## src/rtl/pipe_stage_reg.sv

```systemverilog
// Parametrised pipeline-boundary register: DEPTH stages of {valid, ctrl, data_a, data_b, rd}
// with stall (hold), flush (bubble insertion) and a saturating count of output bubbles.
module pipe_stage_reg #(
  parameter int DATA_W = 32,
  parameter int CTRL_W = 2,
  parameter int RD_W   = 5,
  parameter int DEPTH  = 1,
  parameter int CNT_W  = 16
) (
  input  logic              clk_i,
  input  logic              rst_i,
  input  logic              valid_i,
  input  logic              stall_i,
  input  logic              flush_i,
  input  logic              cnt_clr_i,
  input  logic [CTRL_W-1:0] ctrl_i,
  input  logic [DATA_W-1:0] data_a_i,
  input  logic [DATA_W-1:0] data_b_i,
  input  logic [RD_W-1:0]   rd_i,
  output logic              valid_o,
  output logic [CTRL_W-1:0] ctrl_o,
  output logic [DATA_W-1:0] data_a_o,
  output logic [DATA_W-1:0] data_b_o,
  output logic [RD_W-1:0]   rd_o,
  output logic [CNT_W-1:0]  bubble_cnt_o
);

  generate
    if (DEPTH < 1 || DEPTH > 4) begin : g_depth_chk
      $error("pipe_stage_reg: DEPTH=%0d is outside the legal range 1..4", DEPTH);
    end
  endgenerate

  function automatic logic [CNT_W-1:0] sat_inc(input logic [CNT_W-1:0] v);
    return (&v) ? v : v + CNT_W'(1);
  endfunction

  logic              vld_p    [DEPTH];
  logic [CTRL_W-1:0] ctrl_p   [DEPTH];
  logic [DATA_W-1:0] data_a_p [DEPTH];
  logic [DATA_W-1:0] data_b_p [DEPTH];
  logic [RD_W-1:0]   rd_p     [DEPTH];
  logic [CNT_W-1:0]  bubble_cnt;

  // Bubbles never carry RegWrite or a destination: gate them before stage 0.
  logic [CTRL_W-1:0] ctrl_in;
  logic [RD_W-1:0]   rd_in;
  assign ctrl_in = valid_i ? ctrl_i : '0;
  assign rd_in   = valid_i ? rd_i   : '0;

  // Stages 0..DEPTH-1: flush > stall > advance
  always_ff @(posedge clk_i or negedge rst_i) begin
    if (!rst_i) begin
      for (int k = 0; k < DEPTH; k++) begin
        vld_p[k]    <= 1'b0;
        ctrl_p[k]   <= '0;
        data_a_p[k] <= '0;
        data_b_p[k] <= '0;
        rd_p[k]     <= '0;
      end
    end else if (flush_i) begin
      for (int k = 0; k < DEPTH; k++) begin
        vld_p[k]    <= 1'b0;
        ctrl_p[k]   <= '0;
        data_a_p[k] <= '0;
        data_b_p[k] <= '0;
        rd_p[k]     <= '0;
      end
    end else if (!stall_i) begin
      vld_p[0]    <= valid_i;
      ctrl_p[0]   <= ctrl_in;
      data_a_p[0] <= data_a_i;
      data_b_p[0] <= data_b_i;
      rd_p[0]     <= rd_in;
      for (int k = 1; k < DEPTH; k++) begin
        vld_p[k]    <= vld_p[k-1];
        ctrl_p[k]   <= ctrl_p[k-1];
        data_a_p[k] <= data_a_p[k-1];
        data_b_p[k] <= data_b_p[k-1];
        rd_p[k]     <= rd_p[k-1];
      end
    end
  end

  // Valid bit of whatever an advancing edge would move into the output stage.
  logic out_src_vld;
  generate
    if (DEPTH == 1) begin : g_src_in
      assign out_src_vld = valid_i;
    end else begin : g_src_stage
      assign out_src_vld = vld_p[DEPTH-2];
    end
  endgenerate

  logic bubble_edge;
  assign bubble_edge = flush_i | (~stall_i & ~out_src_vld);

  // Bubble counter: clear has priority over the saturating increment
  always_ff @(posedge clk_i or negedge rst_i) begin
    if (!rst_i) begin
      bubble_cnt <= '0;
    end else if (cnt_clr_i) begin
      bubble_cnt <= '0;
    end else if (bubble_edge) begin
      bubble_cnt <= sat_inc(bubble_cnt);
    end
  end

  assign valid_o      = vld_p[DEPTH-1];
  assign ctrl_o       = ctrl_p[DEPTH-1];
  assign data_a_o     = data_a_p[DEPTH-1];
  assign data_b_o     = data_b_p[DEPTH-1];
  assign rd_o         = rd_p[DEPTH-1];
  assign bubble_cnt_o = bubble_cnt;

endmodule

```

## config.mk

```make
export PLATFORM = asap7
export DESIGN_NAME = pipe_stage_reg
export DESIGN_NICKNAME = d
export VERILOG_FILES = /design/src/rtl/pipe_stage_reg.sv
export SDC_FILE = /design/constraint.sdc
export NUM_CORES = 1
export LEC_CHECK = 0
export BUFFER_PORTS_ARGS = -buffer_cell BUFx2_ASAP7_75t_R
export CELL_PAD_IN_SITES_DETAIL_PLACEMENT = 0
export CELL_PAD_IN_SITES_GLOBAL_PLACEMENT = 1
export CORE_MARGIN = 1.2
export CORE_UTILIZATION = 40
export CORNER = WC
export DETAILED_ROUTE_END_ITERATION = 16
export PLACE_DENSITY = 0.92
export SETUP_SLACK_MARGIN = 50.0
export SLEW_MARGIN = 20
export SYNTH_ARGS = -nofsm -noshare
export SYNTH_HDL_FRONTEND = slang
export SYNTH_SLANG_ARGS = --single-unit
```

## constraint.sdc

```tcl
# times in ps, capacitances in fF
create_clock -name clk_i -period 560 [get_ports clk_i]
set_input_delay 84 -clock clk_i [delete_from_list [all_inputs] [get_ports clk_i]]
set_output_delay 84 -clock clk_i [all_outputs]
set_load 2 [all_outputs]
```

## asap7_excerpts/config.mk

```make
# From asap7/config.mk (excerpt)
# A value set with ?= is a default, which the design's own settings replace.
export DONT_USE_CELLS          = *x1p*_ASAP7* *xp*_ASAP7*
export DONT_USE_CELLS          += SDF* ICG*
export IO_PLACER_H             ?= M4
export IO_PLACER_V             ?= M5
export MIN_ROUTING_LAYER       ?= M2
export MIN_CLK_ROUTING_LAYER   ?= M4
export MAX_ROUTING_LAYER       ?= M7
```

## asap7_excerpts/tech.lef

```lef
# From asap7/lef/asap7_tech_1x_201209.lef (excerpt)
LAYER M2
  TYPE ROUTING ;
  DIRECTION HORIZONTAL ;
  WIDTH 0.018 ;
  PITCH 0.045 0.036 ;
END M2
LAYER M3
  TYPE ROUTING ;
  DIRECTION VERTICAL ;
  PITCH 0.036 ;
  WIDTH 0.018 ;
END M3
LAYER M4
  TYPE ROUTING ;
  DIRECTION HORIZONTAL ;
  PITCH 0.048 ;
  WIDTH 0.024 ;
END M4
LAYER M5
  TYPE ROUTING ;
  DIRECTION VERTICAL ;
  PITCH 0.048 ;
  WIDTH 0.024 ;
END M5
LAYER M6
  TYPE ROUTING ;
  DIRECTION HORIZONTAL ;
  PITCH 0.064 ;
  WIDTH 0.032 ;
END M6
LAYER M7
  TYPE ROUTING ;
  DIRECTION VERTICAL ;
  PITCH 0.064 ;
  WIDTH 0.032 ;
  TYPE ROUTING ;
  DIRECTION VERTICAL ;
END M7
# From asap7/lef/asap7sc7p5t_28_R_1x_220121a.lef (excerpt)
SITE asap7sc7p5t
  CLASS CORE ;
  SIZE 0.054 BY 0.270 ;
END asap7sc7p5t
```

## asap7_excerpts/setRC.tcl

```tcl
# From asap7/setRC.tcl (excerpt)
# Resistance in kohm and capacitance in fF, per um of wire. Final timing uses extracted values instead.
set_layer_rc -layer M2 -resistance 4.62311E-02 -capacitance 1.84542E-01
set_layer_rc -layer M3 -resistance 3.63251E-02 -capacitance 1.53955E-01
set_layer_rc -layer M4 -resistance 2.03083E-02 -capacitance 1.89434E-01
set_layer_rc -layer M5 -resistance 1.93005E-02 -capacitance 1.71593E-01
set_layer_rc -layer M6 -resistance 1.18619E-02 -capacitance 1.76146E-01
set_layer_rc -layer M7 -resistance 1.25311E-02 -capacitance 1.47030E-01
set_wire_rc -signal -resistance 3.23151E-02 -capacitance 1.73323E-01
set_wire_rc -clock -resistance 5.13971E-02 -capacitance 1.44549E-01
```

## asap7_excerpts/cells.lib

```liberty
/* Excerpt of the cell library that the flow read, with its values unchanged. It holds, for a
   selection of cell families, the type with the most total area after synthesis (run 1). It also
   covers part of the worst setup path after layout (run 1). Some of that path's arcs have their
   delay table, with only the index points near the path's slews and loads. Units and nominal
   conditions, the same in each file, are given once. Everything else is left out. */
/* asap7/lib/NLDM/asap7sc7p5t_AO_RVT_SS_nldm_211120.lib.gz */
library (asap7sc7p5t_AO_RVT_SS_nldm_211120) {
  delay_model : table_lookup;
  capacitive_load_unit (1,ff);
  leakage_power_unit : "1pW";
  time_unit : "1ps";
  voltage_unit : "1V";
  input_threshold_pct_fall : 50;
  input_threshold_pct_rise : 50;
  nom_temperature : 100;
  nom_voltage : 0.63;
  output_threshold_pct_fall : 50;
  output_threshold_pct_rise : 50;
  slew_lower_threshold_pct_fall : 10;
  slew_lower_threshold_pct_rise : 10;
  slew_upper_threshold_pct_fall : 90;
  slew_upper_threshold_pct_rise : 90;
  operating_conditions (PVT_0P63V_100C) {
    process : 1;
    temperature : 100;
    voltage : 0.63;
  }
  cell (AO21x1_ASAP7_75t_R) {
    area : 0.08748;
    leakage_power () {
      value : 1595.57;
    }
    pin (Y) {
      direction : output;
      function : "(A1 * A2) + (B)";
    }
    pin (A1) {
      direction : input;
      capacitance : 0.514506;
    }
    pin (A2) {
      direction : input;
      capacitance : 0.528252;
    }
    pin (B) {
      direction : input;
      capacitance : 0.529141;
    }
  }
}
/* asap7/lib/NLDM/asap7sc7p5t_INVBUF_RVT_SS_nldm_220122.lib.gz */
library (asap7sc7p5t_INVBUF_RVT_SS_nldm_211120) {
  lu_table_template (delay_template_7x7_x1) {
    variable_1 : input_net_transition;
    variable_2 : total_output_net_capacitance;
  }
  cell (BUFx2_ASAP7_75t_R) {
    area : 0.0729;
    pin (Y) {
      direction : output;
      function : "A";
      timing () {
        related_pin : "A";
        timing_sense : positive_unate;
        timing_type : combinational;
        cell_rise (delay_template_7x7_x1) {
          index_1 ("40, 80");
          index_2 ("2.88, 5.76, 11.52");
          values ( \
            "41.9959, 51.6744, 70.2806", \
            "52.3365, 62.1418, 80.8792" \
          );
        }
      }
    }
    pin (A) {
      direction : input;
      capacitance : 0.5065;
    }
  }
}
/* asap7/lib/NLDM/asap7sc7p5t_OA_RVT_SS_nldm_211120.lib.gz */
library (asap7sc7p5t_OA_RVT_SS_nldm_211120) {
  lu_table_template (delay_template_7x7_x1) {
    variable_1 : input_net_transition;
    variable_2 : total_output_net_capacitance;
  }
  cell (OAI21x1_ASAP7_75t_R) {
    area : 0.11664;
    pin (Y) {
      direction : output;
      function : "(!A1 * !A2) + (!B)";
      timing () {
        related_pin : "A1";
        timing_sense : negative_unate;
        timing_type : combinational;
        cell_fall (delay_template_7x7_x1) {
          index_1 ("20, 40, 80, 160");
          index_2 ("0.72, 1.44, 2.88");
          values ( \
            "14.4147, 17.9204, 24.3574", \
            "17.9391, 22.0894, 29.4123", \
            "23.0167, 28.4098, 37.3755", \
            "29.6326, 37.0388, 48.958" \
          );
        }
      }
    }
    pin (A1) {
      direction : input;
      capacitance : 1.02824;
    }
    pin (A2) {
      direction : input;
      capacitance : 0.874367;
    }
    pin (B) {
      direction : input;
      capacitance : 1.16756;
    }
  }
}
/* asap7/lib/NLDM/asap7sc7p5t_SEQ_RVT_SS_nldm_220123.lib */
library (asap7sc7p5t_SEQ_RVT_SS_nldm_220123) {
  lu_table_template (delay_template_7x7) {
    variable_1 : input_net_transition;
    variable_2 : total_output_net_capacitance;
  }
  cell (DFFASRHQNx1_ASAP7_75t_R) {
    area : 0.37908;
    leakage_power () {
      value : 4004.39;
    }
    pin (QN) {
      direction : output;
      function : "IQN";
      timing () {
        related_pin : "CLK";
        timing_sense : non_unate;
        timing_type : rising_edge;
        cell_fall (delay_template_7x7) {
          index_1 ("10, 20, 40");
          index_2 ("1.44, 2.88, 5.76");
          values ( \
            "91.5516, 105.75, 126.286", \
            "95.2297, 109.433, 129.978", \
            "102.134, 116.347, 136.878" \
          );
        }
      }
    }
    pin (CLK) {
      direction : input;
      capacitance : 0.433982;
    }
    pin (D) {
      direction : input;
      capacitance : 0.527811;
    }
    pin (RESETN) {
      direction : input;
      capacitance : 0.704025;
    }
    pin (SETN) {
      direction : input;
      capacitance : 1.02641;
    }
    ff (IQN,IQNN) {
      clear : "!SETN";
      clocked_on : "CLK";
      next_state : "!D";
      preset : "!RESETN";
    }
  }
}
/* asap7/lib/NLDM/asap7sc7p5t_SIMPLE_RVT_SS_nldm_211120.lib.gz */
library (asap7sc7p5t_SIMPLE_RVT_SS_nldm_211120) {
  lu_table_template (delay_template_7x7_x1) {
    variable_1 : input_net_transition;
    variable_2 : total_output_net_capacitance;
  }
  cell (AND2x2_ASAP7_75t_R) {
    area : 0.08748;
    leakage_power () {
      value : 2258.46;
    }
    pin (Y) {
      direction : output;
      function : "(A * B)";
    }
    pin (A) {
      direction : input;
      capacitance : 0.447496;
    }
    pin (B) {
      direction : input;
      capacitance : 0.490388;
    }
  }
  cell (NOR2x1_ASAP7_75t_R) {
    area : 0.08748;
    pin (Y) {
      direction : output;
      function : "(!A * !B)";
      timing () {
        related_pin : "B";
        timing_sense : negative_unate;
        timing_type : combinational;
        cell_rise (delay_template_7x7_x1) {
          index_1 ("40, 80");
          index_2 ("2.88, 5.76");
          values ( \
            "36.9603, 55.316", \
            "47.462, 68.3238" \
          );
        }
      }
    }
    pin (A) {
      direction : input;
      capacitance : 0.940205;
    }
    pin (B) {
      direction : input;
      capacitance : 0.955654;
    }
  }
  cell (OR5x2_ASAP7_75t_R) {
    area : 0.13122;
    pin (Y) {
      direction : output;
      function : "(A) + (B) + (C) + (D) + (E)";
      timing () {
        related_pin : "C";
        timing_sense : positive_unate;
        timing_type : combinational;
        cell_fall (delay_template_7x7_x1) {
          index_1 ("40, 80");
          index_2 ("2.88, 5.76");
          values ( \
            "97.707, 110.305", \
            "104.304, 116.846" \
          );
        }
      }
    }
    pin (A) {
      direction : input;
      capacitance : 0.482378;
    }
    pin (B) {
      direction : input;
      capacitance : 0.432073;
    }
    pin (C) {
      direction : input;
      capacitance : 0.430421;
    }
    pin (D) {
      direction : input;
      capacitance : 0.432765;
    }
    pin (E) {
      direction : input;
      capacitance : 0.470521;
    }
  }
}
```

# == Word level (Yosys, flattened, before mapping) ==
# Index checks and enable logic that the tools add are counted.
# word_totals
register_bits,88
word_cells,31
output_inout_bits,88
in_bits,77
# classes
n_addsub,1
n_bitwise,4
muxes,15
reduce_logical,3
n_eq_ne,2
# ops
operator,count
$mux 32,4
$mux 16,3
$add 16x1->16 const B,1
$reduce_and 16->1,1
$mux 5,3
$mux 2,3
$mux 1,2
$ne 2x1->1 const B,1
$ne 2x2->1 const B,1
$not 1->1,2
$reduce_and 2->1,1
$reduce_bool 2->1,1
$and 1x1->1,1
$or 1x1->1,1

# == Longest topological paths before layout ==
# Gate-level depths: netlist (run 1).
# depth
ltp_word,5
mapped_depth,8
mapped_depth_nobuf,5

# == Worst setup path after synthesis (run 1) ==
# Ideal clock, no wire load.
# synth_timing
path_type,reg2reg
startpoint,reg bubble_cnt[2] (netlist: bubble_cnt_o[2])
endpoint,reg bubble_cnt[5] (netlist: bubble_cnt_o[5])
path_slack_ps,70.1
t_arrival_ps,479.3
path_buffers,2
synth_period_minus_slack_ps,489.9
required_ps,549.4
setup_ps,10.6
stages_incl_launch_ff,8
cell_sequence,DFFASRHQNx1 > OR5x2 > OR5x2 > OA21x2 > BUFx6f > AO21x1 > OA211x2 > BUFx6f
# synth_between
elab_chain_cells,4
elab_cells_between_ends,7
classes_between,add/sub (1); eq/ne (1); mux (3); reduce/logical (2)
# synth_lines
element,line,rtl
from (decl),43,logic [CNT_W-1:0] bubble_cnt;
from (signal assigned),105,bubble_cnt <= sat_inc(bubble_cnt);
$add 16x1->16,35,return (&v) ? v : v + CNT_W'(1);
$mux 16,35,
$mux 16,104,end else if (bubble_edge) begin
$mux 16,102,end else if (cnt_clr_i) begin
# Parallel ways exist; a longest one is shown, timed or not. The select of a mux whose other input is x is not followed.
# A chain may end at the register's enable or synchronous reset.

# == Worst setup path after layout (run 1) ==
# layout_timing
startpoint,reg bubble_cnt[1] (netlist: bubble_cnt_o[1])
endpoint,reg bubble_cnt[11] (netlist: bubble_cnt_o[11])
# The elaborated chain is that of the path after synthesis.

# == The excerpt's cells in the synthesized netlist (run 1) ==
# synth_cells_by_type
cell,count,total_area_um2
DFFASRHQNx1,88,33.359
AND2x2,130,11.372
AO21x1,71,6.211
BUFx2,34,2.479
NOR2x1,7,0.612
OAI21x1,4,0.467
OR5x2,2,0.262
other types (19),148,9.987
all cells,484,64.750

# == Worst setup path after layout (run 1), arc by arc ==
# Loads are pin plus wire capacitance. Wire resistance can move a delay away from a plain table lookup.
# layout_launch
path_type,reg2reg
launch_clock_arrival_ps,93.2
# layout_path_arcs
cell,arc,edges,wire_delay_in_ps,input_transition_ps,fanout,load_cap_fF,arc_delay_ps,out_arrival_ps
DFFASRHQNx1,CLK to QN,rise to fall,0.0,38.3,4,2.99,116.5,209.6
OR5x2,B to Y,fall to fall,0.2,61.4,5,3.72,101.8,311.6
OR5x2,C to Y,fall to fall,0.5,46.4,4,2.92,98.8,410.9
NOR2x1,B to Y,fall to rise,0.2,41.2,5,3.20,39.2,450.3
BUFx2,A to Y,rise to rise,0.3,56.8,9,7.36,61.0,511.6
OAI21x1,A1 to Y,rise to fall,0.6,60.3,1,0.44,18.7,530.9
OA211x2,B to Y,fall to fall,0.0,26.5,1,0.69,56.6,587.5
# layout_capture
t_arrival_ps,587.6
required_ps,649.2
path_slack_ps,61.6

==> results of run 1 <==
-- state kept, by name (all words and copies together) (netlist names) --
signal,cells
valid_o,1
data_a_o,32
rd_o,5
data_b_o,32
ctrl_o,2
bubble_cnt_o,16
-- power breakdown --
part	switching [mW]	internal, mW
Combinational	0.0290	0.0274
Clock	0.0479	0.0458
Sequential	0.00206	0.0991
-- per-layer routing --
metal	up-vias	GRT usage [%]	wire [um]	part of all wire [%]
M4	90	3.193	157	11
M6	0	0	0	0
M1	1848	-	-	-
M7	-	0	0	0
M2	2519	16.57	526	38
M5	0	3.670	89	6.4
M3	331	13.94	626	45
-- cells in the mapped netlist (all sizes together) --
library cell,instances
AND2,130
AND3,5
AND5,1
AO21,71
AO32,7
AOI21,2
AOI211,1
BUF,41
DFFASRHQN,88
INV,93
NAND2,3
NOR2,7
OA21,3
OA211,8
OAI21,4
OR2,3
OR3,6
OR4,4
OR5,5
TIEHI,1
XNOR2,1
-- critical path, delay by kind of cell, from the launching register on --
| family | cells | cell delay (ps) |
|---|---|---|
| flops | 1 | 116 |
| compound gates | 2 | 75 |
| simple gates | 3 | 240 |
| buf+inv | 1 | 61 |
-- area by class of cell --
type	instances	area [um^2]	share of cell area (%)
Sequential cell	88	33.36	40.18
Multi-Input combinational cell	261	23.93	28.81
Timing Repair Buffer	173	13.18	15.87
Inverter	93	4.112	4.952
Tie cell	88	3.849	4.636
Tap cell	92	2.683	3.231
Clock buffer	13	1.677	2.019
Clock inverter	3	0.2479	0.2985
-- how the worst min path moves through the flow --
stage	start	end	slack [ps]
floorplan	rst_i	bubble_cnt_o[0]	56
global placement	bubble_cnt_o[15]	bubble_cnt_o[15]	90
detailed placement	bubble_cnt_o[15]	bubble_cnt_o[15]	95
CTS	cnt_clr_i	bubble_cnt_o[15]	7
global route	cnt_clr_i	bubble_cnt_o[15]	5
finish	cnt_clr_i	bubble_cnt_o[15]	10
-- through the flow --
stage	hold WS [ps]	worst slack, ps	util, %	total power, mW
after floorplan	55.75	70.14	-	0.1409
after global placement	90.00	72.56	51.30	0.1597
after detailed placement	94.69	67.36	51.30	0.1604
after CTS	7.064	62.12	52.53	0.2537
after global routing	4.610	53.18	52.91	0.2624
final	10.18	61.64	52.91	0.2521
-- cells by family (layout without fill, tap and decap cells) --
family	after synthesis	after routing	share of synthesized area, %
and+or+nand+nor	164	164	22.59
buffers and inverters	134	282	11.46
AOI/OAI and AO/OA	96	96	14.12
DFF	88	88	51.52
other	1	88	0.06755
xor gates and xnor gates	1	1	0.2477
==> results_dict.tcl, run 1 <==
set metrics [dict create \
    status "finished clean" \
    final_common_cell "BUFx2" \
    postRouteAntennaNets 0 \
    hold_path_depth 2 \
    cts_buffers 9 \
    syn_inst 484 \
    hold_viol_final 0 \
    final_nets 791 \
    required_ps 649 \
    worstSkewPairLatency_ps 94 \
    crit_chain "OR5x2 -> OR5x2 -> NOR2x1 -> BUFx2 -> OAI21x1 -> OA211x2" \
    stdcell_area_um2 83.03 \
    drt-total-wl_mm 1.400 \
    r2r_slack_ps 62 \
    report.final.slew_viol_count 0 \
    port-buffer-count 164 \
    min_period_ps 498.4 \
    critPathKind "reg -> reg" \
    drt_iter0_drc 121 \
    hold_class "in -> reg" \
    max_clock_freq_mhz 2007 \
    cp-start-kind "register" \
    netlist_top_cells_area "DFFASRHQNx1 (52%), AND2x2 (18%), AO21x1 (9.6%)" \
    crit_path_end_kind "register" \
    hpwl_mm 1.046 \
    cts_buffer_depth 2 \
    post-route-period-util_pct 88.99 \
    p_leak_nw 928.0 \
    final_cell_mix "BUFx2 (165), AND2x2 (130), INVx1 (91)" \
    syn-cell-area_um2 64.75 \
    grt_overflow 0 \
    grt_setup_unrepaired "no" \
    relSlewSlack_pct 27.82 \
    initial_core_util_pct 41.26 \
    fin_cells 811 \
    die_h_um 15.12 \
    max_stage_delay_ps 116 \
    die_w_um 15.12 \
    finClkSkew_ps 6.432 \
    yosysWarnings 1 \
    cts_max_level 3 \
    place_inst 792 \
    r2r_start "bubble_cnt_o[1]" \
    syn_to_final_growth_pct 28.24 \
    ios 165 \
    crit_path_start "bubble_cnt_o[1]" \
    syn_area_per_cell_um2 0.1338 \
    core_area_um2 156.9 \
    drive_above_1_share_pct 47.15 \
    timing.critical_path.to "bubble_cnt_o[11]" \
    slowest_stage "DFFASRHQNx1" \
    cts.clk_slew.worst_paths_ps 40 \
    synthDistinctLibCells 26 \
    grt_usage_pct 7.561 \
    worstPathArrival_ps 588 \
    seq_area_frac_synth_pct 51.52 \
    maxCapViolations 0 \
    dpl-instance-area_um2 80.51 \
    worst_pin_slew_ps 231.0 \
    crit_top_cell "OR5x2" \
    setup_viol 0 \
    clock_sinks 88 \
    cts_resized 0 \
    grt_pass1_vias 4773 \
    fp-row-count 46 \
    synth_seq_cells 88 \
    grt_max_degree 73 \
    drc 0 \
    irDropWorstVdd_mv 1.200 \
    dr.pass1.iters 4 \
    route.vias.total 4788 \
    die_area_um2 228.7 \
    rr_worst_depth 6 \
    root_buffer "BUFx4" \
    cts_tree "done" \
    via_per_inst 5.904 \
    r2r_end "bubble_cnt_o[11]" \
    fillCellCount 826 \
    critPathMaxFanout 9 \
    fin_setup_tns_ps 0 \
    grt_pass1_wl_mm 2.252 \
    wl_per_cell_um 1.726 \
    gp_congestion 0.5510 \
    diodes 0 \
    cts_setup_buffers 0 \
    netlist.area_leader.share_pct 51.52 \
    cts-hold-fix-buffers 0 \
    cellPowerDensity_mw_per_mm2 3036 \
    synth_largest_area_cell "DFFASRHQNx1" \
]
Note: power is estimated with default switching activity, not from simulation.
==> run 2: changes to the inputs <==
--- a/config.mk
+++ b/config.mk
@@ -9,10 +9,10 @@
 export CELL_PAD_IN_SITES_DETAIL_PLACEMENT = 0
 export CELL_PAD_IN_SITES_GLOBAL_PLACEMENT = 1
 export CORE_MARGIN = 1.2
-export CORE_UTILIZATION = 40
+export CORE_UTILIZATION = 43
 export CORNER = WC
 export DETAILED_ROUTE_END_ITERATION = 16
-export PLACE_DENSITY = 0.92
+export PLACE_DENSITY = 0.95
 export SETUP_SLACK_MARGIN = 50.0
 export SLEW_MARGIN = 20
 export SYNTH_ARGS = -nofsm -noshare
==> constraint.sdc (replaced) <==
# times in ps, capacitances in fF
create_clock -name clk_i -period 595 [get_ports clk_i]
set_input_delay 89.25 -clock clk_i [delete_from_list [all_inputs] [get_ports clk_i]]
set_output_delay 89.25 -clock clk_i [all_outputs]
set_load 2 [all_outputs]
==> results_dict.tcl, run 2 (synthesis gave the netlist of run 1 again) <==
set metrics [dict create \
    r2r_start "bubble_cnt_o[2]" \
    min_period_ps 524.8 \
    report.final.slew_viol_count 0 \
    grt_setup_unrepaired "no" \
    cp-start-kind "register" \
    syn_to_final_growth_pct 27.25 \
    finClkSkew_ps 5.507 \
    cts_buffer_depth 2 \
    hold_path_depth 2 \
    cts_setup_buffers 0 \
    critPathMaxFanout 13 \
    clock_sinks 88 \
    drc 0 \
    die_w_um 14.67 \
    final_nets 787 \
    cts_max_level 3 \
    fin_ws_ps 70.24 \
    r2r_slack_ps 70 \
    cts_tree "done" \
    relSlewSlack_pct 17.12 \
    diodes 0 \
    core_area_um2 145.0 \
    port-buffer-count 164 \
    maxCapViolations 0 \
    via_per_inst 6.015 \
    cts.clk_slew.worst_paths_ps 39 \
    cellPowerDensity_mw_per_mm2 2954 \
    p_leak_nw 917.2 \
    gp_congestion 0.5488 \
    fp-row-count 44 \
    cts-hold-fix-buffers 0 \
    crit_path_end_kind "register" \
    root_buffer "BUFx4" \
    dr.pass1.iters 4 \
    grt_pass1_vias 4700 \
    route.vias.total 4824 \
    fin_setup_tns_ps 0 \
    ios 165 \
    post-route-period-util_pct 88.20 \
    min_to "bubble_cnt_o[15]" \
    irDropWorstVdd_mv 1.360 \
    initial_core_util_pct 44.66 \
    drive_above_1_share_pct 46.78 \
    final_common_cell "BUFx2" \
    cts_resized 0 \
    grt_usage_pct 8.102 \
    grt_overflow 0 \
    worstPathArrival_ps 591 \
    hpwl_mm 1.050 \
    cts_buffers 9 \
    r2r_end "bubble_cnt_o[6]" \
    fin_cells 802 \
    place_inst 787 \
    drt_iter0_drc 105 \
    holdCritStartpoint "cnt_clr_i" \
    post-place-ws_ps 79.45 \
    worst_pin_slew_ps 265.2 \
    hold_class "in -> reg" \
    critPathKind "reg -> reg" \
    grt_max_degree 65 \
    max_clock_freq_mhz 1906 \
    drt-total-wl_mm 1.414 \
    die_area_um2 215.2 \
    required_ps 661 \
    postRouteAntennaNets 0 \
    final_cell_mix "BUFx2 (164), AND2x2 (130), INVx1 (91)" \
    status "finished clean" \
    rr_worst_depth 5 \
    die_h_um 14.67 \
    worstSkewPairLatency_ps 94 \
    final_core_util_pct 56.83 \
    setup_viol 0 \
    hold_viol_final 0 \
    grt_pass1_wl_mm 2.226 \
    wl_per_cell_um 1.763 \
]
run 2: cell types whose count changed in the layout (fill, tap and decap cells not counted), sizes merged:
cell  before  now
INV       96   93
BUF      186  184
run 2: worst max-delay path by stage:
stage                    start               to
3_5_place_dp   bubble_cnt_o[2]  bubble_cnt_o[6]
5_1_grt        bubble_cnt_o[2]  bubble_cnt_o[6]
4_1_cts        bubble_cnt_o[2]  bubble_cnt_o[6]
3_3_place_gp   bubble_cnt_o[2]  bubble_cnt_o[6]
6_report       bubble_cnt_o[2]  bubble_cnt_o[6]
2_1_floorplan  bubble_cnt_o[2]  bubble_cnt_o[5]
run 2: report_power, final:
part           switching [mW]  internal [mW]  total (mW)
combinational          0.0269         0.0250      0.0527
clock                  0.0432         0.0521      0.0953
sequential            0.00200         0.0933      0.0955
run 2: per-layer routing:
metal,up-vias,track usage (%),routed length (um)
M7,-,0,0
M6,0,0,0
M5,0,3.752,85
M4,87,3.689,212
M3,383,14.65,613
M2,2515,18.01,502
M1,1839,-,-
run 2: per-stage QoR:
stage	area, um^2	power (mW)	hold WS (ps)
global placement	80.31	0.1502	89.96
global route	82.39	0.2530	8.200
detailed placement	80.31	0.1507	90.74
CTS	82.39	0.2453	12.53
floorplan	68.56	0.1327	61.00
finish	82.39	0.2434	13.77
run 2: final cells by class:
cell class                 instances  area (um^2)
tap                               88        2.566
timing repair buffer             169        12.50
inverter                          93        4.112
fill                             768        62.59
sequential                        88        33.36
multi-input combinational        261        23.93
tie                               88        3.849
clock buffer                      15        2.085
run 2: worst max-delay path, cell delays in order (launching register included):
cell         delay (ps)
DFFASRHQNx1         116
OR5x2               103
OR5x2                99
NOR2x1               84
OR3x1                55
AND3x1               38
==> run 3: changes to the inputs <==
--- a/config.mk
+++ b/config.mk
@@ -12,7 +12,7 @@
 export CORE_UTILIZATION = 43
 export CORNER = WC
 export DETAILED_ROUTE_END_ITERATION = 16
-export PLACE_DENSITY = 0.95
+export PLACE_DENSITY = 0.87
 export SETUP_SLACK_MARGIN = 50.0
 export SLEW_MARGIN = 20
 export SYNTH_ARGS = -nofsm -noshare
==> constraint.sdc (replaced) <==
# times in ps, capacitances in fF
create_clock -name clk_i -period 640 [get_ports clk_i]
set_input_delay 96 -clock clk_i [delete_from_list [all_inputs] [get_ports clk_i]]
set_output_delay 96 -clock clk_i [all_outputs]
set_load 1 [all_outputs]
==> results_dict.tcl, run 3 (synthesis gave the netlist of run 1 again) <==
set metrics [dict create \
    min_period_ps 522.4 \
    cellPowerDensity_mw_per_mm2 2559 \
    multi_input_comb_area_um2 23.93 \
    worstSkewPairLatency_ps 94 \
    drt-total-wl_mm 1.488 \
    critPathMaxFanout 13 \
    p_sw_share_pct 31.16 \
    status "finished clean" \
    fp-row-count 44 \
    setup_viol 0 \
    cts_buffer_depth 2 \
    report.final.slew_viol_count 0 \
    post-route-period-util_pct 81.62 \
    cts_setup_buffers 0 \
    die_w_um 14.67 \
    gp_congestion 0.5432 \
    initial_core_util_pct 44.66 \
    postRouteAntennaNets 0 \
    syn_to_final_growth_pct 26.48 \
    relSlewSlack_pct 27.76 \
    max_clock_freq_mhz 1914 \
    post-place-ws_ps 123.9 \
    regArea_um2 33.36 \
    fin_cells 803 \
    cts_tree "done" \
    irDropWorstVdd_mv 0.9705 \
    cts_max_level 3 \
    cts-hold-fix-buffers 0 \
    maxCapViolations 0 \
    root_buffer "BUFx4" \
    final_common_cell "BUFx2" \
    hold_viol_final 0 \
    worstPathArrival_ps 589 \
    die_area_um2 215.2 \
    finClkSkew_ps 6.782 \
    cts_resized 0 \
    hold_class "in -> reg" \
    port-buffer-count 164 \
    core_area_um2 145.0 \
    p_leak_nw 904.2 \
    crit_path_end_kind "register" \
    worst_pin_slew_ps 231.2 \
    dr.pass1.iters 3 \
    final_nets 787 \
    cts_buffers 9 \
    switchingPower_uw 65.32 \
    via_per_inst 6.110 \
    grt_setup_unrepaired "no" \
    wl_per_cell_um 1.853 \
    grt_pass1_wl_mm 2.302 \
    diodes 0 \
    holdCritStartpoint "cnt_clr_i" \
    pwr-share-comb_pct 22.3 \
    ios 165 \
    clock_sinks 88 \
    p_clk_share_pct 35.4 \
    drive_above_1_share_pct 46.85 \
    cp-start-kind "register" \
    critPathKind "reg -> reg" \
    drc 0 \
    fin_ws_ps 117.6 \
    final_cell_mix "BUFx2 (168), AND2x2 (130), INVx1 (91)" \
    drt_iter0_drc 114 \
    route.vias.total 4906 \
    grt_max_degree 59 \
    r2r_start "bubble_cnt_o[2]" \
    p_int_uw 143.4 \
    hpwl_mm 1.085 \
    place_inst 787 \
    seqPwrFrac_pct 42.3 \
    max_stage_delay_ps 116 \
    grt_overflow 0 \
    slowest_stage "DFFASRHQNx1" \
    grt_pass1_vias 4724 \
    die_h_um 14.67 \
    required_ps 707 \
    fin_setup_tns_ps 0 \
    p_total_uw 209.6 \
    fillCellCount 820 \
    grt_usage_pct 8.467 \
    crit_path_start "bubble_cnt_o[2]" \
    crit_chain "OR5x2 -> OR5x2 -> NOR2x1 -> OR3x1 -> AND3x1" \
    cts.clk_slew.worst_paths_ps 38 \
    crit_top_cell "OR5x2" \
]
[run 3: final cells by class]
type	count	area share, %
inverters	93	5.020
clock buffers	14	1.852
flip-flops and latches	88	40.73
tie cells	88	4.700
clock inverters	2	0.1780
repair buffers	169	15.17
multi-input cells	261	29.21
well taps	88	3.133
[run 3: per-layer routing]
layer / track usage, % / wire length (um) / vias up / share of wire (%)
M4: 3.411 / 197 / 94 / 13
M6: 0 / 0 / 0 / 0
M5: 4.313 / 101 / 0 / 6.8
M7: 0 / 0 / - / 0
M3: 15.09 / 661 / 341 / 44
M1: - / - / 1840 / -
M2: 19.16 / 527 / 2631 / 35
[run 3: final timing paths]
path | endpoint | slack [ps] | cells after the start
min in group asynchronous | data_a_o[23] | 32 | 1
min reg2reg | bubble_cnt_o[15] | 92 | 1
max reg2reg | bubble_cnt_o[6] | 118 | 5
max in group asynchronous | data_a_o[13] | 430 | 2
min | bubble_cnt_o[15] | 23 | 2
max | bubble_cnt_o[6] | 118 | 5
[run 3: power by group through the flow]
stage / clock network [mW] / logic [mW] / registers (mW)
after global placement: 0 / 0.0464 / 0.0911
final: 0.0742 / 0.0467 / 0.0887
after global routing: 0.0796 / 0.0498 / 0.0889
after floorplan: 0 / 0.0301 / 0.0909
after detailed placement: 0 / 0.0467 / 0.0912
after CTS: 0.0757 / 0.0470 / 0.0887
[run 3: critical path, delay by kind of cell, from the launching register on]
family           cells  cell delay, ps
and+or+nand+nor      5             378
DFF                  1             116
[run 3: stage by stage]
step	util [%]	instance area [um^2]	hold WS, ps
3_5_place_dp	55.34	80.23	93.16
3_3_place_gp	55.34	80.23	90.60
5_1_grt	56.49	81.90	15.19
6_report	56.49	81.90	22.56
4_1_cts	56.49	81.90	19.11
2_1_floorplan	-	68.56	67.75
